==> src/rtl/proc_pkg.sv <==
// Opcodes, FSM states and decode bundle for the 8-bit instruction sequencer.
// SINGLE_STEP_EN adds the STEP_WAIT state.
package proc_pkg;

  localparam int DATA_W_DEF = 8;

  localparam logic [3:0] OP_NOP = 4'h0;
  localparam logic [3:0] OP_LDA = 4'h1;
  localparam logic [3:0] OP_STA = 4'h2;
  localparam logic [3:0] OP_LDI = 4'h3;
  localparam logic [3:0] OP_ADD = 4'h4;
  localparam logic [3:0] OP_SUB = 4'h5;
  localparam logic [3:0] OP_AND = 4'h6;
  localparam logic [3:0] OP_OR  = 4'h7;
  localparam logic [3:0] OP_JMP = 4'h8;
  localparam logic [3:0] OP_JZ  = 4'h9;
  localparam logic [3:0] OP_JC  = 4'hA;
  localparam logic [3:0] OP_LDB = 4'hB;
  localparam logic [3:0] OP_HLT = 4'hF;

  typedef enum logic [2:0] {
    S_IDLE,
    S_FETCH,
    S_FWAIT,
    S_DECODE,
    S_DWAIT,
`ifdef SINGLE_STEP_EN
    S_STEP,
`endif
    S_HALT
  } state_e;

  typedef enum logic [1:0] {
    JC_ALWAYS,
    JC_Z,
    JC_C
  } jcond_e;

  typedef struct packed {
    logic   uses_mem;
    logic   writes_a;
    logic   writes_b;
    logic   is_alu;
    logic   is_store;
    logic   is_jump;
    jcond_e jump_cond;
    logic   is_halt;
    logic   illegal;
  } dec_t;

endpackage

==> src/rtl/instr_decoder.sv <==
// Combinational opcode decoder: turns IR[7:4] into control flags.
module instr_decoder
  import proc_pkg::*;
(
  input  logic [3:0] opcode_i,
  output dec_t       dec_o
);

  always_comb begin
    dec_o = '0;
    unique case (opcode_i)
      OP_NOP: ;
      OP_LDA: begin
        dec_o.uses_mem = 1'b1;
        dec_o.writes_a = 1'b1;
      end
      OP_STA: dec_o.is_store = 1'b1;
      OP_LDI: dec_o.writes_a = 1'b1;
      OP_ADD, OP_SUB, OP_AND, OP_OR: begin
        dec_o.uses_mem = 1'b1;
        dec_o.writes_a = 1'b1;
        dec_o.is_alu   = 1'b1;
      end
      OP_JMP: dec_o.is_jump = 1'b1;
      OP_JZ: begin
        dec_o.is_jump   = 1'b1;
        dec_o.jump_cond = JC_Z;
      end
      OP_JC: begin
        dec_o.is_jump   = 1'b1;
        dec_o.jump_cond = JC_C;
      end
      OP_LDB: begin
        dec_o.uses_mem = 1'b1;
        dec_o.writes_b = 1'b1;
      end
      OP_HLT: dec_o.is_halt = 1'b1;
      4'hC, 4'hD, 4'hE: dec_o.illegal = 1'b1;
      default: ;
    endcase
  end

endmodule

==> src/rtl/instr_sequencer.sv <==
// Multicycle fetch/decode/execute controller between the RAM and the ULA.
// Optional SINGLE_STEP_EN: adds `step` input and a STEP_WAIT state.
module instr_sequencer
  import proc_pkg::*;
#(
  parameter  int DATA_W   = DATA_W_DEF,
  parameter  int RESET_PC = 0,
  parameter  int MEM_LAT  = 1,
  localparam int ADDR_W   = DATA_W - 4
)(
  input  logic              clock,
  input  logic              reset,
  input  logic              run,
`ifdef SINGLE_STEP_EN
  input  logic              step,
`endif
  output logic [ADDR_W-1:0] mem_addr,
  output logic              mem_rd,
  output logic              mem_we,
  output logic [DATA_W-1:0] mem_wdata,
  input  logic [DATA_W-1:0] mem_rdata,
  output logic [3:0]        alu_opcode,
  output logic [DATA_W-1:0] alu_a,
  output logic [DATA_W-1:0] alu_b,
  input  logic [DATA_W-1:0] alu_result,
  input  logic              alu_carry,
  output logic [DATA_W-1:0] reg_a,
  output logic [ADDR_W-1:0] pc,
  output logic              z_flag,
  output logic              c_flag,
  output logic              busy,
  output logic              halted,
  output logic              illegal_op
);

  localparam logic [1:0] LAST = 2'(MEM_LAT - 1);

  state_e            state_q, state_d;
  logic [1:0]        cnt_q, cnt_d;
  logic [ADDR_W-1:0] pc_q, pc_d;
  logic [DATA_W-1:0] ir_q, ir_d;
  logic [DATA_W-1:0] a_q, a_d;
  logic [DATA_W-1:0] b_q, b_d;
  logic              z_q, z_d;
  logic              c_q, c_d;

  dec_t              dec;
  logic [ADDR_W-1:0] operand;
  logic [DATA_W-1:0] new_a;
  logic              take;
  logic              b_unused;
  state_e            done_st;

  assign operand = ir_q[ADDR_W-1:0];
  assign new_a   = dec.is_alu ? alu_result : mem_rdata;
  assign b_unused = ^b_q;

`ifdef SINGLE_STEP_EN
  assign done_st = S_STEP;
`else
  assign done_st = S_FETCH;
`endif

  instr_decoder u_dec (
    .opcode_i (ir_q[DATA_W-1 -: 4]),
    .dec_o    (dec)
  );

  always_comb begin
    take = 1'b0;
    unique case (dec.jump_cond)
      JC_Z:    take = z_q;
      JC_C:    take = c_q;
      default: take = 1'b1;
    endcase
  end

  always_comb begin
    state_d    = state_q;
    cnt_d      = cnt_q;
    pc_d       = pc_q;
    ir_d       = ir_q;
    a_d        = a_q;
    b_d        = b_q;
    z_d        = z_q;
    c_d        = c_q;
    mem_rd     = 1'b0;
    mem_we     = 1'b0;
    mem_addr   = '0;
    illegal_op = 1'b0;
    unique case (state_q)
      S_IDLE, S_HALT: if (run) state_d = S_FETCH;
      S_FETCH: begin
        mem_rd   = 1'b1;
        mem_addr = pc_q;
        cnt_d    = '0;
        state_d  = S_FWAIT;
      end
      S_FWAIT: begin
        cnt_d = cnt_q + 2'd1;
        if (cnt_q == LAST) begin
          ir_d    = mem_rdata;
          pc_d    = pc_q + 1'b1;
          state_d = S_DECODE;
        end
      end
      S_DECODE: begin
        state_d    = done_st;
        illegal_op = dec.illegal;
        if (dec.uses_mem) begin
          mem_rd   = 1'b1;
          mem_addr = operand;
          cnt_d    = '0;
          state_d  = S_DWAIT;
        end else if (dec.is_store) begin
          mem_we   = 1'b1;
          mem_addr = operand;
        end else if (dec.writes_a) begin
          a_d = {{(DATA_W-ADDR_W){1'b0}}, operand};
          z_d = (operand == '0);
        end else if (dec.is_jump) begin
          if (take) pc_d = operand;
        end else if (dec.is_halt) begin
          state_d = S_HALT;
        end
      end
      S_DWAIT: begin
        cnt_d = cnt_q + 2'd1;
        if (cnt_q == LAST) begin
          state_d = done_st;
          if (dec.writes_b) begin
            b_d = mem_rdata;
          end else begin
            a_d = new_a;
            z_d = (new_a == '0);
            if (dec.is_alu) c_d = alu_carry;
          end
        end
      end
`ifdef SINGLE_STEP_EN
      S_STEP: if (step) state_d = S_FETCH;
`endif
      default: state_d = S_IDLE;
    endcase
    // reset also kills strobes combinationally so a pending store never lands
    if (reset) begin
      mem_rd     = 1'b0;
      mem_we     = 1'b0;
      mem_addr   = '0;
      illegal_op = 1'b0;
    end
  end

  always_ff @(posedge clock) begin
    if (reset) begin
      state_q <= S_IDLE;
      cnt_q   <= '0;
      pc_q    <= RESET_PC[ADDR_W-1:0];
      ir_q    <= '0;
      a_q     <= '0;
      b_q     <= '0;
      z_q     <= 1'b0;
      c_q     <= 1'b0;
    end else begin
      state_q <= state_d;
      cnt_q   <= cnt_d;
      pc_q    <= pc_d;
      ir_q    <= ir_d;
      a_q     <= a_d;
      b_q     <= b_d;
      z_q     <= z_d;
      c_q     <= c_d;
    end
  end

  assign mem_wdata  = a_q;
  assign alu_opcode = ir_q[DATA_W-1 -: 4];
  assign alu_a      = a_q;
  assign alu_b      = mem_rdata;
  assign reg_a      = a_q;
  assign pc         = pc_q;
  assign z_flag     = z_q;
  assign c_flag     = c_q;
  assign busy       = (state_q != S_IDLE) && (state_q != S_HALT);
  assign halted     = (state_q == S_HALT);

endmodule
==> config.mk <==
export PLATFORM = asap7
export DESIGN_NAME = instr_sequencer
export DESIGN_NICKNAME = d
export VERILOG_FILES = /design/src/rtl/proc_pkg.sv /design/src/rtl/instr_decoder.sv /design/src/rtl/instr_sequencer.sv
export SDC_FILE = /design/constraint.sdc
export NUM_CORES = 1
export LEC_CHECK = 0
export BUFFER_PORTS_ARGS = -buffer_cell BUFx2_ASAP7_75t_R
export CAP_MARGIN = 20
export CORE_AREA = 0.5 0.5 8.6 8.8
export CORNER = TC
export DETAILED_ROUTE_END_ITERATION = 7
export DIE_AREA = 0 0 9.1 9.3
export HOLD_SLACK_MARGIN = 15.0
export PLACE_DENSITY_LB_ADDON = 0.25
export RECOVER_POWER = 50
export SLEW_MARGIN = 20
export SYNTH_ARGS = -nofsm -noshare
export SYNTH_HDL_FRONTEND = slang
export SYNTH_HIERARCHICAL = 1
export SYNTH_MINIMUM_KEEP_SIZE = 0
export SYNTH_SLANG_ARGS = --single-unit
export TNS_END_PERCENT = 50
==> constraint.sdc <==
# times in ps, capacitances in fF
create_clock -name clock -period 300 [get_ports clock]
set_input_delay 30 -clock clock [delete_from_list [all_inputs] [get_ports clock]]
set_output_delay 30 -clock clock [all_outputs]
set_load 2 [all_outputs]
==> asap7_excerpts/config.mk <==
# From asap7/config.mk (excerpt)
# A value set with ?= is a default, which the design's own settings replace.
export DONT_USE_CELLS          = *x1p*_ASAP7* *xp*_ASAP7*
export DONT_USE_CELLS          += SDF* ICG*
export IO_PLACER_H             ?= M4
export IO_PLACER_V             ?= M5
export PLACE_DENSITY ?= 0.60
export MIN_ROUTING_LAYER       ?= M2
export MIN_CLK_ROUTING_LAYER   ?= M4
export MAX_ROUTING_LAYER       ?= M7
==> asap7_excerpts/tech.lef <==
# From asap7/lef/asap7_tech_1x_201209.lef (excerpt)
LAYER M1
  TYPE ROUTING ;
  DIRECTION VERTICAL ;
  PITCH 0.036 ;
  WIDTH 0.018 ;
END M1
LAYER M2
  TYPE ROUTING ;
  DIRECTION HORIZONTAL ;
  WIDTH 0.018 ;
  PITCH 0.045 0.036 ;
END M2
LAYER M3
  TYPE ROUTING ;
  DIRECTION VERTICAL ;
  PITCH 0.036 ;
  WIDTH 0.018 ;
END M3
LAYER M4
  TYPE ROUTING ;
  DIRECTION HORIZONTAL ;
  PITCH 0.048 ;
  WIDTH 0.024 ;
END M4
LAYER M5
  TYPE ROUTING ;
  DIRECTION VERTICAL ;
  PITCH 0.048 ;
  WIDTH 0.024 ;
END M5
LAYER M6
  TYPE ROUTING ;
  DIRECTION HORIZONTAL ;
  PITCH 0.064 ;
  WIDTH 0.032 ;
END M6
LAYER M7
  TYPE ROUTING ;
  DIRECTION VERTICAL ;
  PITCH 0.064 ;
  WIDTH 0.032 ;
  TYPE ROUTING ;
  DIRECTION VERTICAL ;
END M7
# From asap7/lef/asap7sc7p5t_28_R_1x_220121a.lef (excerpt)
SITE asap7sc7p5t
  CLASS CORE ;
  SIZE 0.054 BY 0.270 ;
END asap7sc7p5t
==> asap7_excerpts/setRC.tcl <==
# From asap7/setRC.tcl (excerpt)
# Resistance in kohm and capacitance in fF, per um of wire. Final timing uses extracted values instead.
set_layer_rc -layer M2 -resistance 4.62311E-02 -capacitance 1.84542E-01
set_layer_rc -layer M3 -resistance 3.63251E-02 -capacitance 1.53955E-01
set_layer_rc -layer M4 -resistance 2.03083E-02 -capacitance 1.89434E-01
set_layer_rc -layer M5 -resistance 1.93005E-02 -capacitance 1.71593E-01
set_layer_rc -layer M6 -resistance 1.18619E-02 -capacitance 1.76146E-01
set_layer_rc -layer M7 -resistance 1.25311E-02 -capacitance 1.47030E-01
set_wire_rc -signal -resistance 3.23151E-02 -capacitance 1.73323E-01
set_wire_rc -clock -resistance 5.13971E-02 -capacitance 1.44549E-01
==> asap7_excerpts/cells.lib <==
/* An excerpt, not the whole library; the values are those that the flow read. Cells: for some kinds
   of gate, the type with the most instances after synthesis (run 1). It also covers part of the
   worst setup path after layout (run 1). Delay tables are given for some arcs of that path. Further
   tables are examples, with their first few index points only. Units and nominal conditions, the
   same in each file, are given once. Other cells, attributes and tables are omitted. */
/* asap7/lib/NLDM/asap7sc7p5t_INVBUF_RVT_TT_nldm_220122.lib.gz */
library (asap7sc7p5t_INVBUF_RVT_TT_nldm_211120) {
  delay_model : table_lookup;
  capacitive_load_unit (1,ff);
  leakage_power_unit : "1pW";
  time_unit : "1ps";
  voltage_unit : "1V";
  nom_temperature : 25;
  nom_voltage : 0.7;
  operating_conditions (PVT_0P7V_25C) {
    process : 1;
    temperature : 25;
    voltage : 0.7;
  }
  lu_table_template (delay_template_7x7_x1) {
    variable_1 : input_net_transition;
    variable_2 : total_output_net_capacitance;
  }
  cell (BUFx2_ASAP7_75t_R) {
    area : 0.0729;
    leakage_power () {
      value : 136.426;
    }
    pin (Y) {
      direction : output;
      function : "A";
      max_capacitance : 92.16;
    }
    pin (A) {
      direction : input;
      capacitance : 0.534279;
    }
  }
  cell (BUFx3_ASAP7_75t_R) {
    area : 0.08748;
    pin (Y) {
      direction : output;
      function : "A";
      max_capacitance : 92.16;
      timing () {
        related_pin : "A";
        timing_sense : positive_unate;
        timing_type : combinational;
        cell_rise (delay_template_7x7_x1) {
          index_1 ("5, 10, 20, 40, 80, 160, 320");
          index_2 ("1.44, 2.88, 5.76, 11.52, 23.04, 46.08, 92.16");
          values ( \
            "15.3359, 17.743, 21.9643, 29.8402, 45.2127, 75.7325, 136.685", \
            "17.108, 19.5031, 23.7218, 31.6066, 46.9681, 77.5072, 138.462", \
            "20.3993, 22.7706, 26.961, 34.7612, 50.1283, 80.6707, 141.619", \
            "25.6271, 28.069, 32.3295, 40.228, 55.5787, 85.9752, 146.954", \
            "32.6833, 35.2581, 39.5581, 47.4627, 62.842, 93.3083, 154.336", \
            "41.9449, 44.8229, 49.3642, 57.2867, 72.6131, 103.187, 164.469", \
            "53.6869, 56.99, 62.0785, 70.2437, 85.4655, 115.86, 176.886" \
          );
        }
      }
    }
    pin (A) {
      direction : input;
      capacitance : 0.62959;
    }
  }
  cell (INVx1_ASAP7_75t_R) {
    area : 0.04374;
    leakage_power () {
      value : 51.1588;
    }
    pin (Y) {
      direction : output;
      function : "!A";
      max_capacitance : 46.08;
    }
    pin (A) {
      direction : input;
      capacitance : 0.619928;
    }
  }
  cell (INVx2_ASAP7_75t_R) {
    area : 0.05832;
    pin (Y) {
      direction : output;
      function : "!A";
      max_capacitance : 92.16;
      timing () {
        related_pin : "A";
        timing_sense : negative_unate;
        timing_type : combinational;
        cell_fall (delay_template_7x7_x1) {
          index_1 ("5, 10, 20, 40, 80, 160, 320");
          index_2 ("1.44, 2.88, 5.76, 11.52, 23.04, 46.08, 92.16");
          values ( \
            "5.72438, 8.12161, 12.8499, 22.1735, 40.862, 78.2716, 153.012", \
            "7.30973, 9.83937, 14.5092, 23.8839, 42.5137, 79.938, 154.639", \
            "9.59509, 12.9774, 18.1067, 27.4291, 46.1422, 83.5147, 158.124", \
            "12.5998, 17.2747, 24.2315, 34.7631, 53.3924, 90.5851, 165.239", \
            "16.4394, 22.9061, 32.6405, 46.77, 67.9027, 104.956, 179.416", \
            "21.1929, 30.1373, 43.4081, 62.7872, 91.71, 134.283, 208.809", \
            "26.7563, 38.9331, 57.5861, 84.5454, 124.127, 182.486, 267.653" \
          );
        }
      }
    }
    pin (A) {
      direction : input;
      capacitance : 1.19281;
    }
  }
}
/* asap7/lib/NLDM/asap7sc7p5t_SEQ_RVT_TT_nldm_220123.lib */
library (asap7sc7p5t_SEQ_RVT_TT_nldm_220123) {
  power_lut_template (passive_power_template_7x1) {
    variable_1 : input_transition_time;
  }
  cell (DFFHQNx1_ASAP7_75t_R) {
    area : 0.2916;
    leakage_power () {
      value : 229.737;
    }
    pin (QN) {
      direction : output;
      function : "IQN";
      max_capacitance : 46.08;
    }
    pin (CLK) {
      direction : input;
      capacitance : 0.474736;
      internal_power () {
        when : "(!D * !QN)";
        fall_power (passive_power_template_7x1) {
          index_1 ("5, 10, 20");
          values ( \
            "0.573837, 0.570405, 0.564506" \
          );
        }
      }
    }
    pin (D) {
      direction : input;
      capacitance : 0.558822;
    }
    ff (IQN,IQNN) {
      clocked_on : "CLK";
      next_state : "!D";
    }
  }
}
/* asap7/lib/NLDM/asap7sc7p5t_SIMPLE_RVT_TT_nldm_211120.lib.gz */
library (asap7sc7p5t_SIMPLE_RVT_TT_nldm_211120) {
  lu_table_template (delay_template_7x7_x1) {
    variable_1 : input_net_transition;
    variable_2 : total_output_net_capacitance;
  }
  cell (AND2x2_ASAP7_75t_R) {
    area : 0.08748;
    pin (Y) {
      direction : output;
      function : "(A * B)";
      max_capacitance : 92.16;
      timing () {
        related_pin : "B";
        timing_sense : positive_unate;
        timing_type : combinational;
        cell_rise (delay_template_7x7_x1) {
          index_1 ("5, 10, 20, 40, 80, 160, 320");
          index_2 ("1.44, 2.88, 5.76, 11.52, 23.04, 46.08, 92.16");
          values ( \
            "19.3874, 22.9997, 29.2926, 41.028, 63.9819, 109.645, 200.823", \
            "21.042, 24.6474, 30.9179, 42.684, 65.5665, 111.298, 202.421", \
            "24.0901, 27.6689, 33.958, 45.7099, 68.6626, 114.338, 205.529", \
            "29.1856, 32.8519, 39.2134, 50.9233, 73.883, 119.549, 210.757", \
            "35.9253, 39.6315, 46.0417, 57.8838, 80.9535, 126.654, 217.862", \
            "44.7857, 48.6958, 55.1477, 66.9493, 90.0904, 136.087, 227.247", \
            "55.5272, 59.9823, 66.7524, 78.5316, 101.355, 147.208, 238.648" \
          );
        }
      }
    }
    pin (A) {
      direction : input;
      capacitance : 0.483326;
    }
    pin (B) {
      direction : input;
      capacitance : 0.526322;
    }
  }
  cell (NAND2x1_ASAP7_75t_R) {
    area : 0.08748;
    leakage_power () {
      value : 91.2355;
    }
    pin (Y) {
      direction : output;
      function : "(!A) + (!B)";
      max_capacitance : 46.08;
    }
    pin (A) {
      direction : input;
      capacitance : 0.990183;
    }
    pin (B) {
      direction : input;
      capacitance : 0.990331;
    }
  }
}
-- The excerpt's cells in the synthesized netlist (run 1)
- cells by type (cell type ; number ; total area (sq um)):
    BUFx2 ; 38 ; 2.770
    INVx1 ; 35 ; 1.531
    DFFHQNx1 ; 27 ; 7.873
    NAND2x1 ; 27 ; 2.362
    AND2x2 ; 14 ; 1.225
    other types (29) ; 128 ; 14.361
    total ; 269 ; 30.122

-- Worst setup path after layout (run 1), arc by arc
Extracted parasitics: loads include the wires, and delays are computed at the effective capacitance, not at the whole load.
- kind: flip-flop to output port
- clock arrival at the launching flip-flop: 51.9 ps
- arc by arc (cell type ; timing arc ; transitions ; wire delay to the input (ps) ; input transition (ps) ; output load (fF) ; arc delay (ps)):
    DFFHQNx1 ; CLK->QN ; rise->rise ; 0.0 ; 46.5 ; 2.07 ; 66.8
    INVx2 ; A->Y ; rise->fall ; 0.2 ; 30.6 ; 5.77 ; 21.2
    INVx3 ; A->Y ; fall->rise ; 0.5 ; 26.1 ; 1.49 ; 10.8
    AND4x2 ; D->Y ; rise->rise ; 0.1 ; 11.6 ; 1.47 ; 37.1
    AO21x2 ; B->Y ; rise->rise ; 0.2 ; 16.8 ; 1.22 ; 19.1
    OR2x2 ; B->Y ; rise->rise ; 0.0 ; 11.0 ; 2.90 ; 23.3
    NAND2x2 ; B->Y ; rise->fall ; 0.2 ; 17.3 ; 4.75 ; 15.0
    OAI22x1 ; B1->Y ; fall->rise ; 0.6 ; 20.9 ; 0.87 ; 16.8
    AND2x2 ; B->Y ; rise->rise ; 0.1 ; 29.2 ; 0.71 ; 24.6
    BUFx3 ; A->Y ; rise->rise ; 0.1 ; 10.9 ; 2.10 ; 18.4
- arrival: 307.2 ps
- data required time: 270.0 ps
- slack: -37.2 ps

==> qor.csv, run 1 <==
metric,value,unit
status,finished with violations,
failing checks,setup timing,
crit share post-route,112,%
Setup-failing EPs final,21,
critical path class,reg2out,
Reg2Reg Setup Slack,-28,ps
Synth top area share,26.1,%
post-synthesis instance area,30.1,um2
largest net degree at the start of global routing,17,
Leak,40.2,nW
Filler Cell Count,367,
Startpoint Class,register,
largest cells by area after synthesis,"DFFHQNx1 (26%), BUFx2 (9.2%), OA211x2 (8.5%)",
fin area,37.6,um2
via density per instance,6.41,
synthesized netlist cell count,269,
share of cells above drive strength 1,57.5,%
WP data arrival,307,ps
DR iter-0 viols,60,
DR WL/cell,1.59,um
via count,2572,
# nets final,362,
setup TNS after final layout,-433,ps
top_reg_cell synth,DFFHQNx1,
Hold EP,c_flag$_SDFFE_PP0P_,
RSZ-0062 raised after global routing,true,
Register Area,7.89,um2
Yosys cell types,34,
clock slew at reported path FFs,47,ps
# port buffers,70,
vias in the first global route,2300,
hold_sp,alu_carry,
Sink Count,27,
worst hold path class,in2reg,
reg2reg end,pc[0]$_SDFFE_PP0P_,
crit-path max cell delay,67,ps
DRT Pass-1 Iters,3,
Worst-Skew Late Latency,52,ps
maxcap violations,0,
Core Area,65.2,um2
slew at the pin closest to its max-slew limit,102,ps
Initial Util,46.2,%
aggregate global routing overflow,0,
overall routing resource usage,9.22,%
Site Rows,30,
M4 WL,60,um
post-DP HPWL,486,um
worst vdd ir,2.30,mV
cell taking the most area after synthesis,DFFHQNx1,
TritonCTS Buffers,3,
DRT M2 WL,248,um
placer's final routability congestion estimate,0.528,
setup slack after layout,-37.2,ps
Post-synth top cells,"BUFx2 (38), INVx1 (35), DFFHQNx1 (27), NAND2x1 (27), OA211x2 (22)",
yosys warns,33,
Max Fclk,2970,MHz
CP Cell Sequence,INVx2 > INVx3 > AND4x2 > AO21x2 > OR2x2 > NAND2x2 > OAI22x1 > AND2x2 > BUFx3,
Fin Clk Skew,4.83,ps
ant diodes,0,
area post-placement,35.5,um2
CP Max Fanout,7,
final wirelength,639,um
Clock Path Buffers,2,
Worst Path Required,270,ps
most frequent cell after synthesis,BUFx2,
PwrDens,9970,nW/um2
Ports,71,
area of the multi-input gates,16.8,um2
syn nets,289,
die area,84.6,um2
fin cells,401,
die width,9.10,um
first-pass GRT wire length,1000,um
DR top layer,M5,
root buf cell,BUFx2,
Slew Limit Fails,0,
CTS HTree Levels,1,
Final ANT Viol Nets,0,
area grow syn2layout,24.9,%
Worst Setup End Kind,output pin,
Slowest cell on crit path,DFFHQNx1,
TritonCTS clock tree,done,
R2R Path Start,ir_q[6]$_SDFFE_PP0P_,
Tmin final,337,ps
fraction of registers with async set/reset,0,%
"flops & latches, synth",27,
sequential share of the synthesized area,26.1,%
M3 WL,307,um
relative slew slack,68.1,%
Avg Inst Size Synth,0.112,um2
"Power, Total",0.375,mW
Reg2Reg Depth,10,
die height,9.30,um
hold depth,3,
"Hold Vio Cnt, Final",0,
DP Cell Count,379,
DRC Markers,0,
==> where the power goes <==
part	total (mW)	internal, mW	switching [mW]
Combinational	0.185	0.0931	0.0920
Sequential	0.144	0.126	0.0176
Clock	0.0460	0.0137	0.0323
Total	0.375	0.233	0.142
==> sequential cells by signal (all words and copies together), names as in the netlist <==
register and count:
pc 4, z_flag 1, ir_q 8, cnt_q 2
state_q 3, c_flag 1, alu_a 8
==> logic make-up (layout without fill, tap and decap cells) <==
kind of cell           count (synthesis)  in the layout  share of synthesized area, %
AND/OR/NAND/NOR                       90             90                          27.6
buffers and inverters                 82            154                          18.6
AO/OA/AOI/OAI                         67             67                          26.1
flip-flops                            27             27                          26.1
XOR/XNOR                               3              3                          1.60
==> how the worst max path moves through the flow <==
stage	start	to	slack [ps]	depth (start not counted)
after floorplan	ir_q[6]$_SDFFE_PP0P_	pc[0]$_SDFFE_PP0P_	-2	9
after global placement	ir_q[7]$_SDFFE_PP0P_	alu_a[0]$_SDFFE_PP0P_	-1	9
after detailed placement	ir_q[6]$_SDFFE_PP0P_	pc[0]$_SDFFE_PP0P_	-3	9
after CTS	ir_q[6]$_SDFFE_PP0P_	mem_addr[1]	-38	9
after global routing	ir_q[6]$_SDFFE_PP0P_	mem_rd	-48	9
final	ir_q[6]$_SDFFE_PP0P_	mem_addr[1]	-37	9
==> critical path, delay by kind of cell (launching register included) <==
kind                   cells  cell delay [ps]
AND/OR/NAND/NOR            4              100
flip-flops                 1               67
buffers and inverters      3               50
AO/OA/AOI/OAI              2               36
==> timing repair <==
item,in CTS,in global routing
setup endpoints to repair,10,20
pin swaps,11,5
hold endpoints to repair,14,0
hold buffers,12,0
resized for setup,13,5
setup buffers,3,3
==> metal layers <==
metal	track usage (%)	up-vias
M1	-	1026
M2	22.4	1330
M3	17.7	173
M4	1.97	43
M5	2.85	0
M6	0	0
M7	0	-
==> cell type report <==
type | count | area share, %
Multi-Input combinational cell | 160 | 44.6
Timing Repair Buffer | 112 | 23.8
Sequential cell | 27 | 21.0
Inverter | 38 | 5.19
Clock buffer | 4 | 0.775
Tap cell | 60 | 4.65
==> placed cells by master, fill, tap and decap left out, drive strengths merged <==
cell type	count
NOR2	7
AND3	7
AO22	1
OR2	6
OA21	12
AO21	8
AND5	2
NAND2	28
BUF	116
OA211	22
OR5	3
OR3	12
DFFHQN	27
AOI21	13
OR4	6
XOR2	2
XNOR2	1
AND4	5
OA31	1
OAI22	6
INV	38
AND2	14
AOI211	2
AO32	1
AOI22	1
==> stage by stage <==
stage | utilization (%) | worst slack, ps | hold slack (ps)
global route | 57.7 | -47.5 | 17.0
floorplan | - | -2.06 | 46.9
CTS | 57.2 | -37.6 | 18.4
finish | 57.7 | -37.2 | 19.8
global placement | 54.5 | -1.34 | 66.0
detailed placement | 54.5 | -3.21 | 66.2
Power figures use the tool's default switching activity.
==> inputs of run 2 (changes only) <==
--- a/config.mk
+++ b/config.mk
@@ -14,6 +14,7 @@
 export HOLD_SLACK_MARGIN = 15.0
 export PLACE_DENSITY_LB_ADDON = 0.25
 export RECOVER_POWER = 50
+export REMOVE_ABC_BUFFERS = 1
 export SLEW_MARGIN = 20
 export SYNTH_ARGS = -nofsm -noshare
 export SYNTH_HDL_FRONTEND = slang
==> qor.csv, run 2 (same netlist as run 1, synthesis figures left out) <==
metric,value,unit,change
Hold EP,c_flag$_SDFFE_PP0P_,,unchanged
DR iter-0 viols,26,,was 60
via density per instance,6.30,,was 6.41
Worst Setup End Kind,output pin,,unchanged
vias in the first global route,2515,,was 2300
Reg2Reg Depth,9,,was 10
WP data arrival,321,ps,was 307 ps
"Hold Vio Cnt, Final",0,,unchanged
setup slack after layout,-50.5,ps,was -37.2 ps
share of cells above drive strength 1,57.4,%,was 57.5%
die area,84.6,um2,unchanged
status,finished with violations,,unchanged
Clock power frac,15.0,%,was 12.3%
power share of the sequential group,36.0,%,was 38.4%
reg2reg end,pc[0]$_SDFFE_PP0P_,,unchanged
fin area,38.0,um2,was 37.6 um2
"Power, Total",0.393,mW,was 0.375 mW
Fin Clk Skew,5.11,ps,was 4.83 ps
DRC Markers,0,,unchanged
critical path class,reg2out,,unchanged
internal power,0.249,mW,was 0.233 mW
# port buffers,70,,unchanged
area post-placement,35.7,um2,was 35.5 um2
largest net degree at the start of global routing,18,,was 17
Ports,71,,unchanged
Clock Path Buffers,2,,unchanged
setup TNS after final layout,-252,ps,was -433 ps
Slowest cell on crit path,DFFHQNx1,,unchanged
Fin Hold WS,18.4,ps,was 19.8 ps
Leak,40.5,nW,was 40.2 nW
aggregate global routing overflow,0,,unchanged
TritonCTS clock tree,done,,unchanged
Slew Limit Fails,0,,unchanged
R2R Path Start,ir_q[6]$_SDFFE_PP0P_,,unchanged
maxcap violations,0,,unchanged
Logic pwr share,49.0,%,was 49.4%
DRT Pass-1 Iters,3,,unchanged
overall routing resource usage,9.54,%,was 9.22%
Tmin final,351,ps,was 337 ps
Max Fclk,2850,MHz,was 2970 MHz
PwrDens,10300,nW/um2,was 9970 nW/um2
post-DP HPWL,480,um,was 486 um
Worst Path Required,270,ps,about the same
most frequent cells in the layout,"BUFx2 (80), BUFx3 (36), INVx1 (29), NAND2x1 (26), DFFHQNx1 (26)",,"was BUFx2 (80), BUFx3 (31), INVx1 (27), NAND2x1 (26), DFFHQNx1 (26)"
Sink Count,27,,unchanged
Initial Util,46.2,%,unchanged
crit share post-route,117,%,was 112%
area grow syn2layout,26.0,%,was 24.9%
"commonest non-fill, non-tap cell in the layout",BUFx2,,unchanged
Worst-Skew Late Latency,53,ps,was 52 ps
failing checks,setup timing,,unchanged
Reg2Reg Setup Slack,-4,ps,was -28 ps
worst hold path class,in2reg,,unchanged
crit-path max cell delay,66,ps,was 67 ps
worst vdd ir,3.50,mV,was 2.30 mV
placer's final routability congestion estimate,0.543,,was 0.528
hold_sp,alu_carry,,unchanged
die width,9.10,um,unchanged
Setup-failing EPs final,8,,was 21
clock slew at reported path FFs,48,ps,was 47 ps
TritonCTS Buffers,3,,unchanged
die height,9.30,um,unchanged
Startpoint Class,register,,unchanged
root buf cell,BUFx2,,unchanged
Site Rows,30,,unchanged
CP Max Fanout,4,,was 7
ant diodes,0,,unchanged
Core Area,65.2,um2,unchanged
Psw,0.144,mW,was 0.142 mW
DR WL/cell,1.54,um,was 1.59 um
CTS HTree Levels,1,,unchanged
final wirelength,624,um,was 639 um
hold depth,3,,unchanged
# nets final,366,,was 362
sw frac,36.7,%,was 37.8%
via count,2550,,was 2572
slew at the pin closest to its max-slew limit,103,ps,was 102 ps
RSZ-0062 raised after global routing,true,,unchanged
first-pass GRT wire length,1040,um,was 1000 um
Final ANT Viol Nets,0,,unchanged
cell mode on critical path,BUFx3,,
relative slew slack,67.7,%,was 68.1%
CP Cell Sequence,INVx2 > BUFx3 > AND4x2 > AO21x2 > OR2x2 > BUFx3 > NAND2x2 > OAI22x1 > AND2x2 > BUFx3,,was INVx2 > INVx3 > AND4x2 > AO21x2 > OR2x2 > NAND2x2 > OAI22x1 > AND2x2 > BUFx3
-- run 2: cell types whose count changed in the layout (fill, tap and decap cells not counted) --
cell and delta:
BUFx3 +5, INVx1 +2, INVx2 -2, BUFx10 +1, BUFx4f -1, BUFx6f -1
-- run 2: how the worst max path moves through the flow --
| stage | from | slack (ps) | endpoint | cells past startpoint |
|---|---|---|---|---|
| floorplan | ir_q[6]$_SDFFE_PP0P_ | -50 | z_flag$_SDFFE_PP0P_ | 8 |
| global placement | ir_q[6]$_SDFFE_PP0P_ | -10 | pc[0]$_SDFFE_PP0P_ | 9 |
| detailed placement | ir_q[6]$_SDFFE_PP0P_ | -16 | pc[0]$_SDFFE_PP0P_ | 9 |
| CTS | ir_q[5]$_SDFFE_PP0P_ | -54 | mem_addr[2] | 10 |
| global route | ir_q[5]$_SDFFE_PP0P_ | -61 | mem_addr[2] | 10 |
| finish | ir_q[5]$_SDFFE_PP0P_ | -51 | mem_addr[2] | 10 |
-- run 2: metrics by stage --
step / setup WS [ps] / utilization [%] / instances
6_report: -50.5 / 58.3 / 405
2_1_floorplan: -49.6 / - / 225
4_1_cts: -53.7 / 58.2 / 405
5_1_grt: -60.8 / 58.3 / 405
3_5_place_dp: -16.0 / 54.8 / 382
3_3_place_gp: -10.4 / 54.8 / 382
-- run 2: layer usage --
| layer | track usage (%) | up-vias | wire, um |
|---|---|---|---|
| M7 | 0 | - | 0 |
| M6 | 0 | 0 | 0 |
| M5 | 2.65 | 0 | 20 |
| M4 | 2.32 | 40 | 58 |
| M3 | 18.5 | 162 | 300 |
| M2 | 22.9 | 1314 | 245 |
| M1 | - | 1034 | - |
-- run 2: power by group through the flow --
stage / combinational, mW / clock (mW) / sequential (mW)
6_report: 0.192 / 0.0590 / 0.141
5_1_grt: 0.202 / 0.0616 / 0.142
4_1_cts: 0.194 / 0.0593 / 0.141
3_5_place_dp: 0.174 / 0 / 0.148
3_3_place_gp: 0.173 / 0 / 0.148
2_1_floorplan: 0.111 / 0 / 0.151
-- run 2: cell type report --
type	count	area, um2
timing repair buffer	116	9.20
sequential	27	7.89
multi-input combinational	160	16.8
fill	385	27.2
clock buffer	4	0.423
tap	60	1.75
inverter	38	1.92
-- run 2: timing repair --
| action | 4_1_cts | 5_1_grt |
|---|---|---|
| hold buffers | 12 | 0 |
| pin swaps | 6 | 4 |
| setup buffers | 7 | 1 |
| gates resized for setup | 13 | 5 |
| endpoints found under the hold margin | 14 | 0 |
| setup endpoints to repair | 14 | 20 |
-- run 2: worst max-delay path: cells and delay by family, from the launching register on --
kind | cells | cell delay [ps]
simple gates | 4 | 93
buf+inv | 4 | 71
flops | 1 | 66
compound gates | 2 | 36
==> inputs of run 3 (changes only) <==
==> constraint.sdc (replaced) <==
# times in ps, capacitances in fF
create_clock -name clock -period 300 [get_ports clock]
set_input_delay 15 -clock clock [delete_from_list [all_inputs] [get_ports clock]]
set_output_delay 15 -clock clock [all_outputs]
set_load 2 [all_outputs]
==> qor.csv, run 3 (same netlist as run 1, synthesis figures left out) <==
metric,value,unit,change
DRT Pass-1 Iters,3,,unchanged
Initial Util,46.2,%,unchanged
via count,2670,,was 2550
DP Worst Slack,-14.6,ps,was -16.0 ps
hold depth,5,,was 3
DR iter-0 viols,45,,was 26
Startpoint Class,register,,unchanged
Reg2Reg Setup Slack,-10,ps,was -4 ps
Logic pwr share,51.9,%,was 49.0%
Hold EP,alu_a[4]$_SDFFE_PP0P_,,was c_flag$_SDFFE_PP0P_
DRC Markers,0,,unchanged
Core Area,65.2,um2,unchanged
share of cells above drive strength 1,59.0,%,was 57.4%
area grow syn2layout,31.1,%,was 26.0%
Psw,0.145,mW,was 0.144 mW
worst vdd ir,2.72,mV,was 3.50 mV
die area,84.6,um2,unchanged
Slew Limit Fails,0,,unchanged
TritonCTS clock tree,done,,unchanged
PwrDens,9900,nW/um2,was 10300 nW/um2
"commonest non-fill, non-tap cell in the layout",BUFx2,,unchanged
CP Max Fanout,4,,unchanged
clock slew at reported path FFs,47,ps,was 48 ps
crit share post-route,113,%,was 117%
hold_sp,mem_rdata[4],,was alu_carry
Site Rows,30,,unchanged
maxcap violations,0,,unchanged
Reg2Reg Depth,9,,unchanged
worst hold path class,in2reg,,unchanged
setup TNS after final layout,-213,ps,was -252 ps
Max Fclk,2960,MHz,was 2850 MHz
RSZ-0062 raised after global routing,true,,unchanged
internal power,0.246,mW,was 0.249 mW
status,finished with violations,,unchanged
failing checks,setup timing,,unchanged
Ports,71,,unchanged
die width,9.10,um,unchanged
Setup-failing EPs final,13,,was 8
Clock power frac,11.9,%,was 15.0%
Worst-Skew Late Latency,52,ps,was 53 ps
sw frac,37.1,%,was 36.7%
relative slew slack,74.8,%,was 67.7%
Leak,42.8,nW,was 40.5 nW
critical path class,reg2out,,unchanged
first-pass GRT wire length,1030,um,was 1040 um
root buf cell,BUFx2,,unchanged
DR WL/cell,1.56,um,was 1.54 um
die height,9.30,um,unchanged
"Power, Total",0.391,mW,was 0.393 mW
# port buffers,70,,unchanged
TritonCTS Buffers,3,,unchanged
setup slack after layout,-37.6,ps,was -50.5 ps
Worst Setup End Kind,output pin,,unchanged
reg2reg end,pc[0]$_SDFFE_PP0P_,,unchanged
power share of the sequential group,36.1,%,was 36.0%
placer's final routability congestion estimate,0.530,,was 0.543
Fin Clk Skew,4.85,ps,was 5.11 ps
ant diodes,0,,unchanged
Clock Path Buffers,2,,unchanged
aggregate global routing overflow,0,,unchanged
most frequent cells in the layout,"BUFx2 (94), BUFx3 (37), INVx1 (30), NAND2x1 (26), DFFHQNx1 (26)",,"was BUFx2 (80), BUFx3 (36), INVx1 (29), NAND2x1 (26), DFFHQNx1 (26)"
largest net degree at the start of global routing,19,,was 18
vias in the first global route,2445,,was 2515
slew at the pin closest to its max-slew limit,80.6,ps,was 103 ps
post-DP HPWL,480,um,about the same
# nets final,384,,was 366
Worst Path Required,285,ps,was 270 ps
final wirelength,660,um,was 624 um
overall routing resource usage,9.48,%,was 9.54%
via density per instance,6.31,,was 6.30
"Hold Vio Cnt, Final",0,,unchanged
CTS HTree Levels,1,,unchanged
R2R Path Start,ir_q[5]$_SDFFE_PP0P_,,was ir_q[6]$_SDFFE_PP0P_
Final ANT Viol Nets,0,,unchanged
WP data arrival,323,ps,was 321 ps
Fin Hold WS,17.7,ps,was 18.4 ps
Tmin final,338,ps,was 351 ps
Sink Count,27,,unchanged
==> run 3: how the worst max path moves through the flow <==
stage	to	cells past startpoint	from
after floorplan	z_flag$_SDFFE_PP0P_	8	ir_q[6]$_SDFFE_PP0P_
after global placement	pc[0]$_SDFFE_PP0P_	9	ir_q[6]$_SDFFE_PP0P_
after detailed placement	pc[0]$_SDFFE_PP0P_	9	ir_q[6]$_SDFFE_PP0P_
after CTS	mem_addr[3]	10	ir_q[5]$_SDFFE_PP0P_
after global routing	mem_addr[1]	10	ir_q[5]$_SDFFE_PP0P_
final	mem_addr[3]	10	ir_q[5]$_SDFFE_PP0P_
==> run 3: area by class of cell <==
cell class | instances | area, um2
flip-flops and latches | 27 | 7.89
clock buffers | 4 | 0.292
inverters | 38 | 1.91
multi-input cells | 160 | 16.8
repair buffers | 134 | 10.8
fillers | 383 | 25.7
well taps | 60 | 1.75
==> run 3: through the flow <==
| step | instance area [um2] | std cells | utilization (%) |
|---|---|---|---|
| final | 39.5 | 423 | 60.6 |
| after detailed placement | 35.4 | 379 | 54.3 |
| after global placement | 35.4 | 379 | 54.3 |
| after global routing | 39.5 | 423 | 60.6 |
| after floorplan | 26.4 | 225 | - |
| after CTS | 38.4 | 415 | 58.9 |
==> run 3: power by group through the flow <==
stage	logic [mW]	clock network [mW]	registers, mW
2_1_floorplan	0.111	0	0.151
3_3_place_gp	0.172	0	0.147
3_5_place_dp	0.172	0	0.147
4_1_cts	0.189	0.0477	0.141
5_1_grt	0.211	0.0496	0.142
6_report	0.203	0.0467	0.141
==> run 3: worst max-delay path: stages (launching register included) <==
cell	delay, ps
DFFHQNx1	65
INVx2	14
BUFx3	20
AND4x2	37
AO21x2	20
OR2x2	24
BUFx6f	18
NAND2x2	12
OAI22x1	17
AND2x2	26
BUFx6f	17
==> run 3: timing repair <==
action                     in CTS  in global routing
hold endpoints to repair       21                  0
setup buffers                   6                  6
resized for setup              12                 12
setup endpoints to repair      19                 18
pin swaps                       8                 10
gates cloned                    0                  2
hold buffers                   26                  0
==> run 3: metal layers <==
layer / share of wire [%] / wire [um] / track usage [%] / vias up
M7: 0 / 0 / 0 / -
M6: 0 / 0 / 0 / 0
M5: 3.6 / 24 / 3.10 / 0
M4: 8.8 / 58 / 2.42 / 39
M3: 48 / 316 / 18.5 / 182
M2: 39 / 260 / 22.1 / 1379
M1: - / - / - / 1070
